### config.mk
export PLATFORM = ihp-sg13g2
export DESIGN_NAME = conv_result_drain_flat
export DESIGN_NICKNAME = d
export VERILOG_FILES = /design/src/rtl/conv_pkg.sv /design/src/rtl/conv_result_drain_if.sv /design/src/rtl/conv_result_drain_sync_fifo.sv /design/src/rtl/conv_result_drain.sv /design/src/flat_wrapper.sv
export SDC_FILE = /design/constraint.sdc
export NUM_CORES = 1
export LEC_CHECK = 0
export ABC_AREA = 1
export BUFFER_PORTS_ARGS = -buffer_cell sg13g2_buf_2
export CORE_ASPECT_RATIO = 0.8
export CORE_MARGIN = 17
export CORE_UTILIZATION = 65
export CTS_CLUSTER_SIZE = 5
export DETAILED_ROUTE_END_ITERATION = 12
export PLACE_DENSITY = 0.95
export SYNTH_ARGS = -nofsm -noshare
export SYNTH_HDL_FRONTEND = slang
export SYNTH_SLANG_ARGS = --single-unit
### constraint.sdc
create_clock -name clk -period 5.4 [get_ports clk]
set_input_delay 0.27 -clock clk [delete_from_list [all_inputs] [get_ports clk]]
set_output_delay 0.27 -clock clk [all_outputs]
set_load 0.01 [all_outputs]
### src/rtl/conv_pkg.sv
// Shared definitions for the convolution result path: default word and
// length widths, and the drain controller state encoding.
package conv_pkg;

    localparam int unsigned CONV_DATA_WIDTH = 16;
    localparam int unsigned CONV_LEN_WIDTH  = 16;

    typedef logic [1:0] drain_state_t;

    localparam drain_state_t ST_IDLE  = 2'd0;
    localparam drain_state_t ST_RUN   = 2'd1;
    localparam drain_state_t ST_FLUSH = 2'd2;
    localparam drain_state_t ST_DONE  = 2'd3;

endpackage

### src/rtl/conv_result_drain_if.sv
// Handshake bundle between the convolution datapath, the result drain and
// the downstream consumer. The slave side is the drain itself.
interface conv_result_drain_if
    import conv_pkg::*;
#(
    parameter int DATA_WIDTH = CONV_DATA_WIDTH,
    parameter int LEN_WIDTH  = CONV_LEN_WIDTH
) ();

    logic                  start;
    logic [LEN_WIDTH-1:0]  frame_len;
    logic                  in_valid;
    logic [DATA_WIDTH-1:0] in_data;
    logic                  in_ready;
    logic                  out_valid;
    logic [DATA_WIDTH-1:0] out_data;
    logic                  out_ready;
    logic                  out_last;
    logic                  busy;
    logic                  frame_done;
    logic                  overflow;

    modport master (
        output start, frame_len, in_valid, in_data, out_ready,
        input  in_ready, out_valid, out_data, out_last, busy, frame_done, overflow
    );

    modport slave (
        input  start, frame_len, in_valid, in_data, out_ready,
        output in_ready, out_valid, out_data, out_last, busy, frame_done, overflow
    );

endinterface

### src/rtl/conv_result_drain_sync_fifo.sv
// Single-clock first-word fall-through FIFO. Pointers carry one extra wrap
// bit so that full and empty are distinguishable without a separate count.
module sync_fifo #(
    parameter int WIDTH = 16,
    parameter int DEPTH = 8
) (
    input  logic             clk,
    input  logic             reset,
    input  logic             push,
    input  logic             pop,
    input  logic [WIDTH-1:0] wdata,
    output logic             full,
    output logic             empty,
    output logic [WIDTH-1:0] head
);

    localparam int AW = $clog2(DEPTH);

    logic [AW:0]      wr_ptr;
    logic [AW:0]      rd_ptr;
    logic [WIDTH-1:0] mem [DEPTH];

    // Advance read/write pointers; reset discards all buffered words.
    always_ff @(posedge clk or negedge reset) begin
        if (!reset) begin
            wr_ptr <= '0;
            rd_ptr <= '0;
        end else begin
            if (push && !full) wr_ptr <= wr_ptr + (AW+1)'(1);
            if (pop && !empty) rd_ptr <= rd_ptr + (AW+1)'(1);
        end
    end

    // Storage write; contents need no reset since empty masks them.
    always_ff @(posedge clk) begin
        if (push && !full) mem[wr_ptr[AW-1:0]] <= wdata;
    end

    // Status flags and head-of-queue word.
    always_comb begin
        empty = (wr_ptr == rd_ptr);
        full  = (wr_ptr[AW] != rd_ptr[AW]) && (wr_ptr[AW-1:0] == rd_ptr[AW-1:0]);
        head  = mem[rd_ptr[AW-1:0]];
    end

endmodule

### src/rtl/conv_result_drain.sv
// Drains convolution results for one frame into a small buffer and forwards
// them downstream, marking the last word of the frame and pulsing
// frame_done once it has been consumed.
module conv_result_drain
    import conv_pkg::*;
#(
    parameter int DATA_WIDTH = CONV_DATA_WIDTH,
    parameter int FIFO_DEPTH = 8,
    parameter int LEN_WIDTH  = CONV_LEN_WIDTH
) (
    input logic               clk,
    input logic               reset,
    conv_result_drain_if.slave bus
);

    drain_state_t          state;
    logic [LEN_WIDTH-1:0]  len_q;
    logic [LEN_WIDTH-1:0]  acc_cnt;
    logic [LEN_WIDTH-1:0]  emit_cnt;
    logic [LEN_WIDTH-1:0]  acc_next;
    logic [LEN_WIDTH-1:0]  emit_next;
    logic                  overflow_q;
    logic                  fifo_full;
    logic                  fifo_empty;
    logic [DATA_WIDTH-1:0] fifo_head;
    logic                  in_ready;
    logic                  out_valid;
    logic                  push;
    logic                  pop;

    sync_fifo #(
        .WIDTH (DATA_WIDTH),
        .DEPTH (FIFO_DEPTH)
    ) u_fifo (
        .clk   (clk),
        .reset (reset),
        .push  (push),
        .pop   (pop),
        .wdata (bus.in_data),
        .full  (fifo_full),
        .empty (fifo_empty),
        .head  (fifo_head)
    );

    // Handshake qualification and next counter values.
    always_comb begin
        in_ready  = (state == ST_RUN) && !fifo_full;
        out_valid = !fifo_empty;
        push      = bus.in_valid && in_ready;
        pop       = out_valid && bus.out_ready;
        acc_next  = acc_cnt + LEN_WIDTH'(1);
        emit_next = emit_cnt + LEN_WIDTH'(1);
    end

    // Frame sequencing, result counters and sticky overflow.
    always_ff @(posedge clk or negedge reset) begin
        if (!reset) begin
            state      <= ST_IDLE;
            len_q      <= '0;
            acc_cnt    <= '0;
            emit_cnt   <= '0;
            overflow_q <= 1'b0;
        end else begin
            // Counted before the case so an accepted start's clear takes priority.
            if (pop) emit_cnt <= emit_next;
            case (state)
                ST_IDLE: begin
                    if (bus.start) begin
                        len_q      <= bus.frame_len;
                        acc_cnt    <= '0;
                        emit_cnt   <= '0;
                        overflow_q <= 1'b0;
                        state      <= (bus.frame_len == '0) ? ST_DONE : ST_RUN;
                    end
                end
                ST_RUN: begin
                    if (push) begin
                        acc_cnt <= acc_next;
                        if (acc_next == len_q) state <= ST_FLUSH;
                    end
                    if (bus.in_valid && !in_ready) overflow_q <= 1'b1;
                end
                ST_FLUSH: begin
                    if (pop && (emit_next == len_q)) state <= ST_DONE;
                end
                ST_DONE: state <= ST_IDLE;
                default: state <= ST_IDLE;
            endcase
        end
    end

    // Output drive; out_data is forced to zero whenever nothing is buffered.
    always_comb begin
        bus.in_ready   = in_ready;
        bus.out_valid  = out_valid;
        bus.out_data   = out_valid ? fifo_head : '0;
        bus.out_last   = out_valid && (emit_cnt == (len_q - LEN_WIDTH'(1)));
        bus.busy       = (state != ST_IDLE);
        bus.frame_done = (state == ST_DONE);
        bus.overflow   = overflow_q;
    end

endmodule
### src/flat_wrapper.sv
// flat-port wrapper written by rule: the top's interface ports become plain ports
module conv_result_drain_flat import conv_pkg::*;
#(
    parameter int DATA_WIDTH = CONV_DATA_WIDTH,
    parameter int FIFO_DEPTH = 8,
    parameter int LEN_WIDTH  = CONV_LEN_WIDTH
)
  (clk, reset, bus_start, bus_frame_len, bus_in_valid, bus_in_data, bus_out_ready, bus_in_ready, bus_out_valid, bus_out_data, bus_out_last, bus_busy, bus_frame_done, bus_overflow);
  conv_result_drain_if #(.DATA_WIDTH(DATA_WIDTH), .LEN_WIDTH(LEN_WIDTH)) bus_i ();
  input logic clk;
  input logic reset;
  input wire logic [$bits(bus_i.start)-1:0] bus_start;
  input wire logic [$bits(bus_i.frame_len)-1:0] bus_frame_len;
  input wire logic [$bits(bus_i.in_valid)-1:0] bus_in_valid;
  input wire logic [$bits(bus_i.in_data)-1:0] bus_in_data;
  input wire logic [$bits(bus_i.out_ready)-1:0] bus_out_ready;
  output wire logic [$bits(bus_i.in_ready)-1:0] bus_in_ready;
  output wire logic [$bits(bus_i.out_valid)-1:0] bus_out_valid;
  output wire logic [$bits(bus_i.out_data)-1:0] bus_out_data;
  output wire logic [$bits(bus_i.out_last)-1:0] bus_out_last;
  output wire logic [$bits(bus_i.busy)-1:0] bus_busy;
  output wire logic [$bits(bus_i.frame_done)-1:0] bus_frame_done;
  output wire logic [$bits(bus_i.overflow)-1:0] bus_overflow;
  assign bus_i.start = bus_start;
  assign bus_i.frame_len = bus_frame_len;
  assign bus_i.in_valid = bus_in_valid;
  assign bus_i.in_data = bus_in_data;
  assign bus_i.out_ready = bus_out_ready;
  assign bus_in_ready = bus_i.in_ready;
  assign bus_out_valid = bus_i.out_valid;
  assign bus_out_data = bus_i.out_data;
  assign bus_out_last = bus_i.out_last;
  assign bus_busy = bus_i.busy;
  assign bus_frame_done = bus_i.frame_done;
  assign bus_overflow = bus_i.overflow;
  conv_result_drain #(.DATA_WIDTH(DATA_WIDTH), .FIFO_DEPTH(FIFO_DEPTH), .LEN_WIDTH(LEN_WIDTH)) u_core (.clk(clk), .reset(reset), .bus(bus_i));
endmodule
# Word level (Yosys, flattened, before mapping)

Memories as Yosys holds them, arrays and structs flattened.
Index checks and enable logic that the tools add are counted.

Add/sub/neg operators: 5
Eq/ne operators: 14
Muxes and demuxes: 18
Reductions and logical operators: 20

Operator list:

| kind                  | number |
|---|---|
| $mux 16               | 6 |
| $eq 16x16->1          | 3 |
| $add 16x1->16 const B | 2 |
| $pmux 16 s2           | 1 |
| $logic_not 16->1      | 1 |
| $sub 16x1->16 const B | 1 |
| $mux 2                | 5 |
| $logic_and 1x1->1     | 9 |
| $add 4x1->4 const B   | 2 |
| $ne 2x2->1 const B    | 4 |
| $pmux 2 s4            | 1 |
| $reduce_and 3->1      | 2 |
| $eq 2x2->1 const B    | 2 |
| $eq 4x4->1            | 1 |
| $mux 1                | 4 |
| $reduce_and 4->1      | 1 |
| $reduce_bool 2->1     | 2 |
| $eq 3x3->1            | 1 |
| $logic_not 1->1       | 3 |
| $eq 2x1->1 const B    | 1 |
| $logic_not 2->1       | 1 |
| $ne 2x1->1 const B    | 1 |
| $pmux 1 s2            | 1 |
| $reduce_and 2->1      | 1 |
| $ne 1x1->1            | 1 |

Flip-flop bits (word level): 59
RAM bits: 128
Input bits: 37
Output and inout port bits: 22
Word-level logic and storage cells: 65
Memories: 1

Memories:

| memory            | words | width | read ports | clocked after memory_dff | write ports | line                              | text |
|---|---|---|---|---|---|---|---|
| u_core.u_fifo.mem | 8     | 16    | 1          | 0                        | 1           | conv_result_drain_sync_fifo.sv:21 | `logic [WIDTH-1:0] mem [DEPTH];` |

# Depth between registers and ports, before layout

Gate-level depths: netlist of the first run.

Depth after elaboration: 8
Depth in mapped cells: 22
Gate-level depth less buffers: 21

# Cells and area by module

From an unflattened synthesis of the first run, not the netlist that was laid out.

Cells, all modules: 1109
Area, all modules: 17439.4 µm²

By module, submodules not included:

| module            | instances | cells an instance | area each (µm²) | seq. area each (µm²) |
|---|---|---|---|---|
| sync_fifo         | 1         | 680               | 11693.2         | 6662.5 |
| conv_result_drain | 1         | 429               | 5746.2          | 2498.4 |

# Least setup slack after synthesis of the first run

Ideal clock, no wire load.

Path type: register to register
Start: reg u_core.acc_cnt[0]
End: reg u_core.state[0]
Data arrival time: 1.646 ns
Required time: 5.281 ns
Slack: 3.635 ns
Cell stages (with the launch flop): 19
Buffers on the path: 3
Cell sequence: dfrbpq_1 > buf_16 > nand3_1 > buf_4 > nor3_2 > nand4_1 > buf_4 > nor3_2 > nand3_1 > nor3_2 > nand3_1 > nand2_2 > nand2_2 > nand2_1 > nand3_1 > a21oi_2 > nand2_1 > nand2_1 > nand2_1

Word-level cells in the longest chain between the ends: 4

Ends and longest elaborated chain:

| element                           | line                    | text |
|---|---|---|
| from (decl)                       | conv_result_drain.sv:18 | `logic [LEN_WIDTH-1:0] acc_cnt;` |
| from (signal assigned)            | conv_result_drain.sv:78 | `acc_cnt <= acc_next;` |
| $add 16x1->16                     | conv_result_drain.sv:51 | `acc_next = acc_cnt + LEN_WIDTH'(1);` |
| $eq 16x16->1                      | conv_result_drain.sv:79 | `if (acc_next == len_q) state <= ST_FLUSH;` |
| $ne 2x2->1 (no source line)       | -                       |  |
| $reduce_and 4->1 (no source line) | -                       |  |
| to (signal assigned)              | conv_result_drain.sv:73 | `state <= (bus.frame_len == '0) ? ST_DONE : ST_RUN;` |
| to (decl)                         | conv_result_drain.sv:16 | `drain_state_t state;` |

Every way passes these cells.
A chain may end at the register's enable or synchronous reset.

# Worst setup path in the final report of the first run

Start: reg u_core.emit_cnt[0]
End: out bus_out_last

Word-level cells in the longest chain between the ends: 2

Ends and longest elaborated chain:

| element                | line                    | text |
|---|---|---|
| from (decl)            | conv_result_drain.sv:19 | `logic [LEN_WIDTH-1:0] emit_cnt;` |
| from (signal assigned) | conv_result_drain.sv:65 | `if (pop) emit_cnt <= emit_next;` |
| $eq 16x16->1           | conv_result_drain.sv:97 | `bus.out_last = out_valid && (emit_cnt == (len_q - LEN_WIDTH'(1)));` |
| $logic_and 1x1->1      | conv_result_drain.sv:97 |  |
| to (decl)              | flat_wrapper.sv:20      | `output wire logic [$bits(bus_i.out_last)-1:0] bus_out_last;` |

Every way passes these cells.

==> flow_metrics.py, run 1 <==
metrics = {
    "layout": {
        "antenna_cells": 0,
        "most_frequent_standard_cell_in_the_layout_excluding_fill_and_tap_cells": "sg13g2_nand2_1",
        "final_area_um2": 20000,
        "final_cell_mix": "252 x sg13g2_nand2_1, 187 x sg13g2_o21ai_1, 187 x sg13g2_dfrbpq_1",
        "final-instance-count-excl-fill": 1314,
        "layout-area-overhead-vs-synth_pct": 17.6,
        "fin_nets": 1348,
        "layout-drive-gt1-share": 0.0928,
    },
    "placement": {
        "hpwl_after_detailed_placement_mm": 24.1,
        "postPlaceCellArea_um2": 18400,
        "final_replace_weighted_congestion": 0.462,
        "port_buffers": 58,
        "placed_cells": 1260,
    },
    "power": {
        "pwr_density_cell_nw_per_um2": 274,
        "power_consumption_mw": 5.47,
        "p_leak_nw": 480,
        "vdd.ir_drop.worst_mv": 6.71,
    },
    "floorplanning": {
        "die_outline_width_um": 215,
        "floorplan.die.height_um": 179,
        "initial_utilization": 0.674,
        "floorplan.core_area_um2": 25200,
        "standard_cell_row_count": 37,
        "design.die.area_um2": 38300,
        "well_tap_count": 0,
        "io_pins": 59,
    },
    "timing": {
        "fanout_violations": 1,
        "max_freq_ghz": 0.375,
        "count_of_pins_over_their_slew_limit": 0,
        "finalWorstPathRequiredPeriod_ns": 2.67,
        "timing.hold.ws_ns": 0.0681,
        "unrepaired_setup_endpoints_after_global_routing": "false",
        "worstMarginPinSlew_ns": 0.450,
        "final_min_period_over_clock_period": 0.494,
        "clock-skew-final_ns": 0.00619,
        "report.final.setup_viol": 0,
        "timing.final.hold_violations": 0,
        "sum_neg_setup_slack_ns": 0,
        "max_slew_margin": 0.821,
    },
    "detailed_routing": {
        "drc": 0,
        "finalWirelength_mm": 37.8,
        "detail_route.vias_per_cell": 6.62,
        "detailroute.via_count": 8700,
        "dr.first_iter.drc_count": 748,
        "avgRoutedWirePerCell_um": 28.8,
        "drt_pass1_iterations": 5,
        "antenna_nets_post_route": 0,
    },
    "cts": {
        "post_cts_hold_buffer_count": 0,
        "clock_tree.buffer_depth": 3,
        "htreeDepth": 5,
        "tritoncts.num_buffers": 49,
        "ctsRootBufferMaster": "sg13g2_buf_8",
        "clkLatencyLatePin_ns": 0.37,
        "clock_sinks": 187,
        "cts.clk_slew.worst_paths_ns": 0.03,
        "cts_setup_buffers": 0,
        "tritoncts": "built",
        "cts-resized-gates": 0,
    },
    "worst_setup_path": {
        "data_arrival_time_of_the_critical_path_ns": 2.40,
        "worst_setup_path_start_kind": "flop",
        "crit_chain": "nand3_1 -> nor3_2 -> nand4_1 -> nor3_2 -> nand2_1 -> xor2_1 -> xnor2_1 -> nand3_1 -> nor2_1 -> nand3_1 -> nor2_1 -> buf_2",
        "critPathMaxFanout": 5,
        "class_of_the_most_critical_setup_path": "reg -> out",
        "cp.required_ns": 5.13,
        "critPathTopFamily": "simple AND/OR/NAND/NOR gates",
        "worstRegToRegCells": 14,
        "end_kind": "primary output",
        "critical-path-top-cell-by-count": "sg13g2_nand3_1",
        "critPathSlowestCell": "sg13g2_nand4_1",
        "critPathMaxStageDelay_ns": 0.29,
        "cp_num_cells": 12,
        "crit_buf_inv": 1,
    },
    "global_routing": {
        "grt_start_max_net_pins": 17,
        "global_route_wire_length_before_repair_mm": 58.7,
        "global_route.overflow_total": 0,
        "grt_util_all_layers": 0.132,
        "grt_antenna_before_repair": 0,
        "via_count_of_the_first_global_routing_pass": 8474,
    },
    "yosys": {
        "synth_compound_area_frac": 0.151,
        "mappedNetlistArea_um2": 17000,
        "syn_inst": 1059,
        "synth_sequential_area_ratio": 0.540,
        "netlist_top_cells_area": "sg13g2_dfrbpq_1 54%, sg13g2_nand2_1 11%, sg13g2_o21ai_1 10%",
        "yosys_most_used_dff": "sg13g2_dfrbpq_1",
        "yosysUniqueCellTypes": 29,
        "muxShareOfSynthArea": 0.0235,
        "post_synth_and_or_nand_nor_area_fraction": 0.192,
        "ys_ff_latch": 187,
        "synth_area_leader_cell": "sg13g2_dfrbpq_1",
        "yosys_top_cell_area_share": 0.540,
        "synth_area_per_cell_um2": 16.0,
        "xor_xnor_fraction_of_synth_area": 0.0333,
        "synth_comb_area_leader": "simple AND/OR/NAND/NOR gates",
        "synth_warnings": 1,
    },
    "status": {
        "failed_checks": "fanout limit",
        "status": "finished with violations",
    },
    "run": {
        "max_cap_viol_count": 0,
    },
    "min_path": {
        "whs_path_depth": 2,
        "hold_path.class": "in -> reg",
    },
}
[cell type report]
cell class / count / area [um2]
clock buffer: 49 / 1500
multi-input combinational: 725 / 6790
sequential: 187 / 9160
fill: 894 / 5210
clock inverter: 5 / 27.2
tie: 128 / 929
inverter: 83 / 454
timing repair buffer: 137 / 1100
[layer usage]
layer,wire length (um),track usage
Metal5,148,0
Metal4,3860,0.0153
Metal3,15500,0.193
Metal2,18200,0.338
[synthesized netlist by cell type, types with 13 or more instances]
| cell type | number |
|---|---|
| sg13g2_xnor2_1 | 34 |
| sg13g2_nor3_1 | 15 |
| sg13g2_nand2_1 | 252 |
| sg13g2_a21oi_1 | 33 |
| sg13g2_nand3_1 | 30 |
| sg13g2_a21o_1 | 17 |
| sg13g2_nor4_1 | 15 |
| sg13g2_nand4_1 | 13 |
| sg13g2_nor2b_1 | 31 |
| sg13g2_buf_1 | 58 |
| sg13g2_dfrbpq_1 | 187 |
| sg13g2_inv_1 | 82 |
| sg13g2_nor2_1 | 25 |
| sg13g2_mux2_1 | 22 |
| sg13g2_o21ai_1 | 187 |
| sg13g2_a221oi_1 | 21 |
[per-stage QoR]
stage,util,worst slack [ns]
2_1_floorplan,-,3.64
3_3_place_gp,0.732,3.27
3_5_place_dp,0.732,3.08
4_1_cts,0.793,2.74
5_1_grt,0.793,2.48
6_report,0.793,2.73
[kinds of logic (layout without fill, tap and decap cells)]
kind of cell | count (synthesis) | count (layout)
AO/OA/AOI/OAI | 262 | 262
XOR/XNOR | 39 | 39
buffers and inverters | 146 | 274
flip-flops | 187 | 187
multiplexers | 22 | 22
other | 1 | 128
AND/OR/NAND/NOR | 402 | 402
[path summary, 6_finish.rpt]
path,start,endpoint,slack (ns)
min,bus_start,u_core.emit_cnt[15],0.07
min in group asynchronous,reset,u_core.acc_cnt[3],0.14
min reg2reg,u_core.u_fifo.mem[2][12],u_core.u_fifo.mem[2][12],0.29
max reg2reg,u_core.acc_cnt[0],u_core.state[1],2.82
max,u_core.emit_cnt[0],bus_out_last,2.73
max in group asynchronous,reset,u_core.emit_cnt[14],4.33
[power breakdown]
| group | switching [mW] | internal, mW |
|---|---|---|
| clock network | 0.438 | 0.882 |
| logic | 0.860 | 0.539 |
| registers | 0.229 | 2.52 |
| total | 1.53 | 3.94 |
[state kept, by name, indices dropped and copies added (netlist names)]
register / count
u_core.acc_cnt: 16
u_core.bus.overflow: 1
u_core.emit_cnt: 16
u_core.len_q: 16
u_core.state: 2
u_core.u_fifo.mem: 128
u_core.u_fifo.rd_ptr: 4
u_core.u_fifo.wr_ptr: 4
Note: power is estimated with default switching activity, not from simulation.
==> inputs of run 2 (changes only) <==
- CORE_UTILIZATION: 65 -> 60
- PLACE_DENSITY: 0.95 -> 0.92
- clock period: 5.4 -> 2.8 ns (I/O delays scaled with it)
==> run 2 against run 1 <==
Against the previous run: the run still ends with fanout limit unresolved; critical path type is now reg -> reg; largest power group unchanged; combinational power increased by 89%; non-clock buffer count increased by 26; final cell count increased by 2.0%; sequential cell count unchanged; sequential power increased by 91%; final area increased by 1.8%; die area increased by 6.9%.
==> flow_metrics.py, run 2 (synthesis results as in run 1) <==
metrics = {
    "status": {
        "status": "finished with violations",
        "failed_checks": "fanout limit",
    },
    "layout": {
        "final_cell_mix": "252 x sg13g2_nand2_1, 187 x sg13g2_o21ai_1, 187 x sg13g2_dfrbpq_1",
        "largest_reg_flops": 128,
        "antenna_cells": 0,
        "final-instance-count-excl-fill": 1340,
        "layout-drive-gt1-share": 0.0910,
        "fin_nets": 1374,
        "most_frequent_standard_cell_in_the_layout_excluding_fill_and_tap_cells": "sg13g2_nand2_1",
        "layout-area-overhead-vs-synth_pct": 19.7,
        "final_core_density": 0.735,
        "nFillCells": 1158,
    },
    "global_routing": {
        "grt_antenna_before_repair": 0,
        "grt_start_max_net_pins": 17,
        "global_route_wire_length_before_repair_mm": 54.6,
        "grt_util_all_layers": 0.113,
        "via_count_of_the_first_global_routing_pass": 8233,
        "global_route.overflow_total": 0,
    },
    "power": {
        "switching_share": 0.271,
        "p_sw_mw": 2.83,
        "power_consumption_mw": 10.5,
        "intPower_mw": 7.63,
        "pwr_density_cell_nw_per_um2": 515,
        "p_leak_nw": 603,
        "combPwrFrac": 0.253,
        "clkPwrFrac": 0.244,
        "sequential_share_of_power": 0.503,
        "vdd.ir_drop.worst_mv": 9.10,
    },
    "timing": {
        "timing.hold.ws_ns": 0.0875,
        "unrepaired_setup_endpoints_after_global_routing": "false",
        "clock-skew-final_ns": 0.00764,
        "sum_neg_setup_slack_ns": 0,
        "max_freq_ghz": 0.392,
        "max_slew_margin": 0.843,
        "fanout_violations": 1,
        "timing.final.hold_violations": 0,
        "worstMarginPinSlew_ns": 0.394,
        "count_of_pins_over_their_slew_limit": 0,
        "final_min_period_over_clock_period": 0.910,
        "finalWorstPathRequiredPeriod_ns": 2.55,
        "report.final.setup_viol": 0,
    },
    "detailed_routing": {
        "avgRoutedWirePerCell_um": 25.8,
        "detail_route.vias_per_cell": 6.17,
        "drc": 0,
        "finalWirelength_mm": 34.5,
        "antenna_nets_post_route": 0,
        "dr.first_iter.drc_count": 477,
        "detailroute.via_count": 8272,
        "drt_pass1_iterations": 4,
    },
    "worst_setup_path": {
        "crit_chain": "nand3_1 -> nor3_2 -> nand4_1 -> nor3_2 -> nand3_1 -> nor3_2 -> nand3_1 -> nand2_2 -> nand2_2 -> nand2_1 -> nand3_1 -> a21oi_2 -> nand3_1 -> nand2_1",
        "critical-path-top-cell-by-count": "sg13g2_nand3_1",
        "critPathMaxStageDelay_ns": 0.37,
        "data_arrival_time_of_the_critical_path_ns": 2.80,
        "cp_num_cells": 14,
        "worstRegToRegCells": 14,
        "end_kind": "flop",
        "critPathMaxFanout": 8,
        "worstReg2RegEnd": "u_core.state[0]",
        "crit-reg2reg-launch": "u_core.acc_cnt[0]",
        "worst_setup_path_start_kind": "flop",
        "cp.required_ns": 3.05,
        "critPathSlowestCell": "sg13g2_nand4_1",
        "class_of_the_most_critical_setup_path": "reg -> reg",
        "r2r_slack_ns": 0.25,
        "critPathTopFamily": "simple AND/OR/NAND/NOR gates",
        "crit_path_start": "u_core.acc_cnt[0]",
        "cp_endpoint": "u_core.state[0]",
        "crit_buf_inv": 0,
    },
    "cts": {
        "cts.clk_slew.worst_paths_ns": 0.03,
        "ctsRootBufferMaster": "sg13g2_buf_8",
        "clkLatencyLatePin_ns": 0.38,
        "tritoncts": "built",
        "cts_setup_buffers": 0,
        "tritoncts.num_buffers": 49,
        "clock_tree.buffer_depth": 3,
        "htreeDepth": 5,
        "cts-resized-gates": 0,
        "clock_sinks": 187,
    },
    "floorplanning": {
        "standard_cell_row_count": 39,
        "initial_utilization": 0.614,
        "design.die.area_um2": 41000,
        "floorplan.die.height_um": 184,
        "io_pins": 59,
        "well_tap_count": 0,
        "floorplan.core_area_um2": 27700,
        "die_outline_width_um": 222,
    },
    "placement": {
        "final_replace_weighted_congestion": 0.474,
        "hpwl_after_detailed_placement_mm": 24.1,
        "port_buffers": 58,
        "placed_cells": 1267,
    },
    "min_path": {
        "hold_path.class": "in -> reg",
    },
    "run": {
        "max_cap_viol_count": 0,
    },
}
run 2: cell count changes in the layout (fill, tap and decap cells not counted):
cell,previous run,this run
sg13g2_buf_1,79,86
sg13g2_dlygate4sd3_1,0,19
run 2: what timing repair did:
action	CTS	global route
endpoints found under the setup margin	0	0
hold buffers	19	0
hold endpoints to repair	21	0
run 2: worst min path at each step:
stage                                          end  slack [ns]                     start  depth (start not counted)
after floorplan                u_core.emit_cnt[15]        0.22                 bus_start                          1
after global placement     u_core.u_fifo.mem[6][4]        0.27   u_core.u_fifo.mem[6][4]                          2
after detailed placement  u_core.u_fifo.mem[2][15]        0.28  u_core.u_fifo.mem[2][15]                          2
after CTS                  u_core.u_fifo.mem[5][4]        0.05            bus_in_data[4]                          3
after global routing           u_core.bus.overflow        0.07              bus_in_valid                          4
final                     u_core.u_fifo.mem[2][12]        0.09           bus_in_data[12]                          3
run 2: metrics by stage:
stage                     setup WS (ns)  cell area (um2)
after CTS                         0.358            20300
after floorplan                    1.04            17900
final                             0.251            20300
after global routing             0.0284            20300
after detailed placement          0.466            18500
after global placement            0.679            18500
run 2: routing by layer:
layer   routed length (um)  global-route usage  share of wire  vias up
Metal5                   5                   0        0.00014        -
Metal4                2020             0.00717          0.058        2
Metal1                   -                   -              -     4113
Metal3               14900               0.178           0.43      340
Metal2               17600               0.276           0.51     3817
run 2: area by class of cell:
type | instances | area, um2 | share of cell area
repair buffers | 163 | 1460 | 0.0719
flip-flops and latches | 187 | 9160 | 0.451
multi-input cells | 725 | 6790 | 0.334
clock inverters | 5 | 27.2 | 0.00134
tie cells | 128 | 929 | 0.0457
clock buffers | 49 | 1500 | 0.0740
inverters | 83 | 454 | 0.0223
run 2: power groups by stage:
stage,clock [mW],combinational [mW],sequential [mW]
after floorplan,0,1.86,5.13
after global placement,0,2.43,5.24
after detailed placement,0,2.54,5.28
after CTS,2.55,2.61,5.25
after global routing,2.67,2.92,5.33
final,2.55,2.65,5.26
run 2: worst min-delay path, delay by kind of cell:
kind                   cells  cell delay (ns)
AOI/OAI and AO/OA          1             0.09
buffers and inverters      2             0.20
==> inputs of run 3 (changes only) <==
- CAP_MARGIN: unset -> 10
- CORE_UTILIZATION: 60 -> 40
- PLACE_DENSITY: 0.92 -> 0.68
==> run 3 against run 2 <==
Against the previous run: the flow still finishes with violations (fanout limit); via count shrank 8.1%; register-to-register slack gained 0.42 ns; critical path depth shrank 1; worst setup slack gained 0.083 ns; global-route usage shrank 3.8 points; sequential power is essentially flat; first-iteration DRC count shrank 33%; non-clock buffer count shrank 7; utilization shrank 25 points; clock power is essentially flat.
==> flow_metrics.py, run 3 (synthesis results as in run 1) <==
metrics = {
    "detailed_routing": {
        "detailroute.via_count": 7600,
        "drt_pass1_iterations": 4,
        "drc": 0,
        "finalWirelength_mm": 32.1,
        "dr.first_iter.drc_count": 319,
        "detail_route.vias_per_cell": 5.70,
        "antenna_nets_post_route": 0,
        "avgRoutedWirePerCell_um": 24.1,
    },
    "timing": {
        "max_slew_margin": 0.825,
        "report.final.setup_viol": 0,
        "worstMarginPinSlew_ns": 0.438,
        "count_of_pins_over_their_slew_limit": 0,
        "final_min_period_over_clock_period": 0.881,
        "finalWorstPathRequiredPeriod_ns": 2.47,
        "sum_neg_setup_slack_ns": 0,
        "timing.final.hold_violations": 0,
        "unrepaired_setup_endpoints_after_global_routing": "false",
        "clock-skew-final_ns": 0.0135,
        "max_freq_ghz": 0.406,
        "fanout_violations": 1,
    },
    "global_routing": {
        "grt_util_metal4": 0,
        "grt_use_metal2": 0.169,
        "via_count_of_the_first_global_routing_pass": 8063,
        "global_route_wire_length_before_repair_mm": 51.3,
        "grt_antenna_before_repair": 0,
        "globalRoutemetal3Util": 0.132,
        "global_route.overflow_total": 0,
        "grt_start_max_net_pins": 17,
        "grt_util_all_layers": 0.0746,
        "busiest_layer_in_global_routing": "Metal2",
    },
    "cts": {
        "post_cts_hold_buffer_count": 18,
        "clock_sinks": 187,
        "cts.clk_slew.worst_paths_ns": 0.03,
        "cts-resized-gates": 0,
        "ctsRootBufferMaster": "sg13g2_buf_8",
        "tritoncts": "built",
        "clock_tree.buffer_depth": 3,
        "clkLatencyLatePin_ns": 0.39,
        "cts_setup_buffers": 0,
        "htreeDepth": 5,
        "tritoncts.num_buffers": 49,
    },
    "worst_setup_path": {
        "worstRegToRegCells": 16,
        "critPathMaxFanout": 5,
        "worst_setup_path_start_kind": "flop",
        "end_kind": "primary output",
        "cp.required_ns": 2.66,
        "data_arrival_time_of_the_critical_path_ns": 2.33,
        "class_of_the_most_critical_setup_path": "reg -> out",
    },
    "status": {
        "failed_checks": "fanout limit",
        "status": "finished with violations",
    },
    "floorplanning": {
        "io_pins": 59,
        "design.die.area_um2": 57700,
        "initial_utilization": 0.407,
        "standard_cell_row_count": 48,
        "floorplan.core_area_um2": 41700,
        "floorplan.die.height_um": 218,
        "well_tap_count": 0,
        "die_outline_width_um": 264,
    },
    "layout": {
        "layout-drive-gt1-share": 0.0915,
        "final_cell_mix": "252 x sg13g2_nand2_1, 187 x sg13g2_o21ai_1, 187 x sg13g2_dfrbpq_1",
        "fin_nets": 1367,
        "antenna_cells": 0,
        "most_frequent_standard_cell_in_the_layout_excluding_fill_and_tap_cells": "sg13g2_nand2_1",
        "layout-area-overhead-vs-synth_pct": 19.4,
        "largest_reg_flops": 128,
    },
    "power": {
        "clkPwrFrac": 0.247,
        "p_sw_mw": 2.71,
        "switching_share": 0.262,
        "combPwrFrac": 0.246,
        "p_leak_nw": 1450,
        "pwr_density_cell_nw_per_um2": 510,
        "power_consumption_mw": 10.3,
        "vdd.ir_drop.worst_mv": 8.32,
        "intPower_mw": 7.62,
        "sequential_share_of_power": 0.507,
    },
    "min_path": {
        "hold_path.class": "in -> reg",
        "whs_path_depth": 4,
    },
    "placement": {
        "port_buffers": 58,
        "final_replace_weighted_congestion": 0.467,
        "hpwl_after_detailed_placement_mm": 24.3,
    },
    "run": {
        "max_cap_viol_count": 0,
    },
}
[run 3: cell count changes in the layout (fill, tap and decap cells not counted)]
cell and delta:
sg13g2_dlygate4sd3_1 -1, sg13g2_buf_1 -6
[run 3: through the flow]
step | std cells | setup slack [ns] | util | area (um2) | hold WS (ns)
3_3_place_gp | 1261 | 0.764 | 0.442 | 18400 | 0.275
6_report | 1333 | 0.335 | 0.486 | 20300 | 0.0759
4_1_cts | 1333 | 0.252 | 0.486 | 20300 | 0.0471
2_1_floorplan | 1186 | 1.04 | - | 17900 | 0.222
5_1_grt | 1333 | 0.0270 | 0.486 | 20300 | 0.0533
3_5_place_dp | 1261 | 0.674 | 0.442 | 18400 | 0.280
[run 3: final cells by class]
class                   count  area [um2]
flip-flops and latches    187        9160
clock inverters             5        27.2
repair buffers            156        1400
multi-input cells         725        6790
fillers                  2427       21400
tie cells                 128         929
clock buffers              49        1500
inverters                  83         454
[run 3: final timing paths]
check,start,end,slack (ns)
setup / recovery,u_core.emit_cnt[0],bus_out_last,0.33
hold / removal,bus_in_valid,u_core.bus.overflow,0.08
setup reg to reg,u_core.acc_cnt[0],u_core.state[0],0.67
hold reg to reg,u_core.u_fifo.mem[5][7],u_core.u_fifo.mem[5][7],0.29
max in group asynchronous,reset,u_core.u_fifo.rd_ptr[0],1.85
min in group asynchronous,reset,u_core.len_q[0],0.36
[run 3: power groups by stage]
stage	logic, mW	clock network [mW]	registers (mW)
after floorplan	1.86	0	5.13
after global placement	2.48	0	5.25
after detailed placement	2.53	0	5.27
after CTS	2.56	2.57	5.24
after global routing	2.87	2.69	5.31
final	2.54	2.55	5.24
[run 3: worst max-delay path: stages (launching register included)]
cell and delay [ns]:
sg13g2_dfrbpq_1 0.24, sg13g2_nand3_1 0.22, sg13g2_nor3_2 0.13, sg13g2_nand4_1 0.25, sg13g2_nor3_2 0.14, sg13g2_nand4_1 0.23
sg13g2_nand2_1 0.13, sg13g2_nand2_1 0.07, sg13g2_nand2_1 0.04, sg13g2_nand3_1 0.09, sg13g2_nor2_1 0.10, sg13g2_nand3_1 0.09
sg13g2_nor2_1 0.10, sg13g2_buf_2 0.11
[run 3: layer usage]
| layer | part of all wire | wire length, um |
|---|---|---|
| Metal5 | 0 | 0 |
| Metal4 | 0.013 | 415 |
| Metal3 | 0.48 | 15300 |
| Metal2 | 0.51 | 16400 |
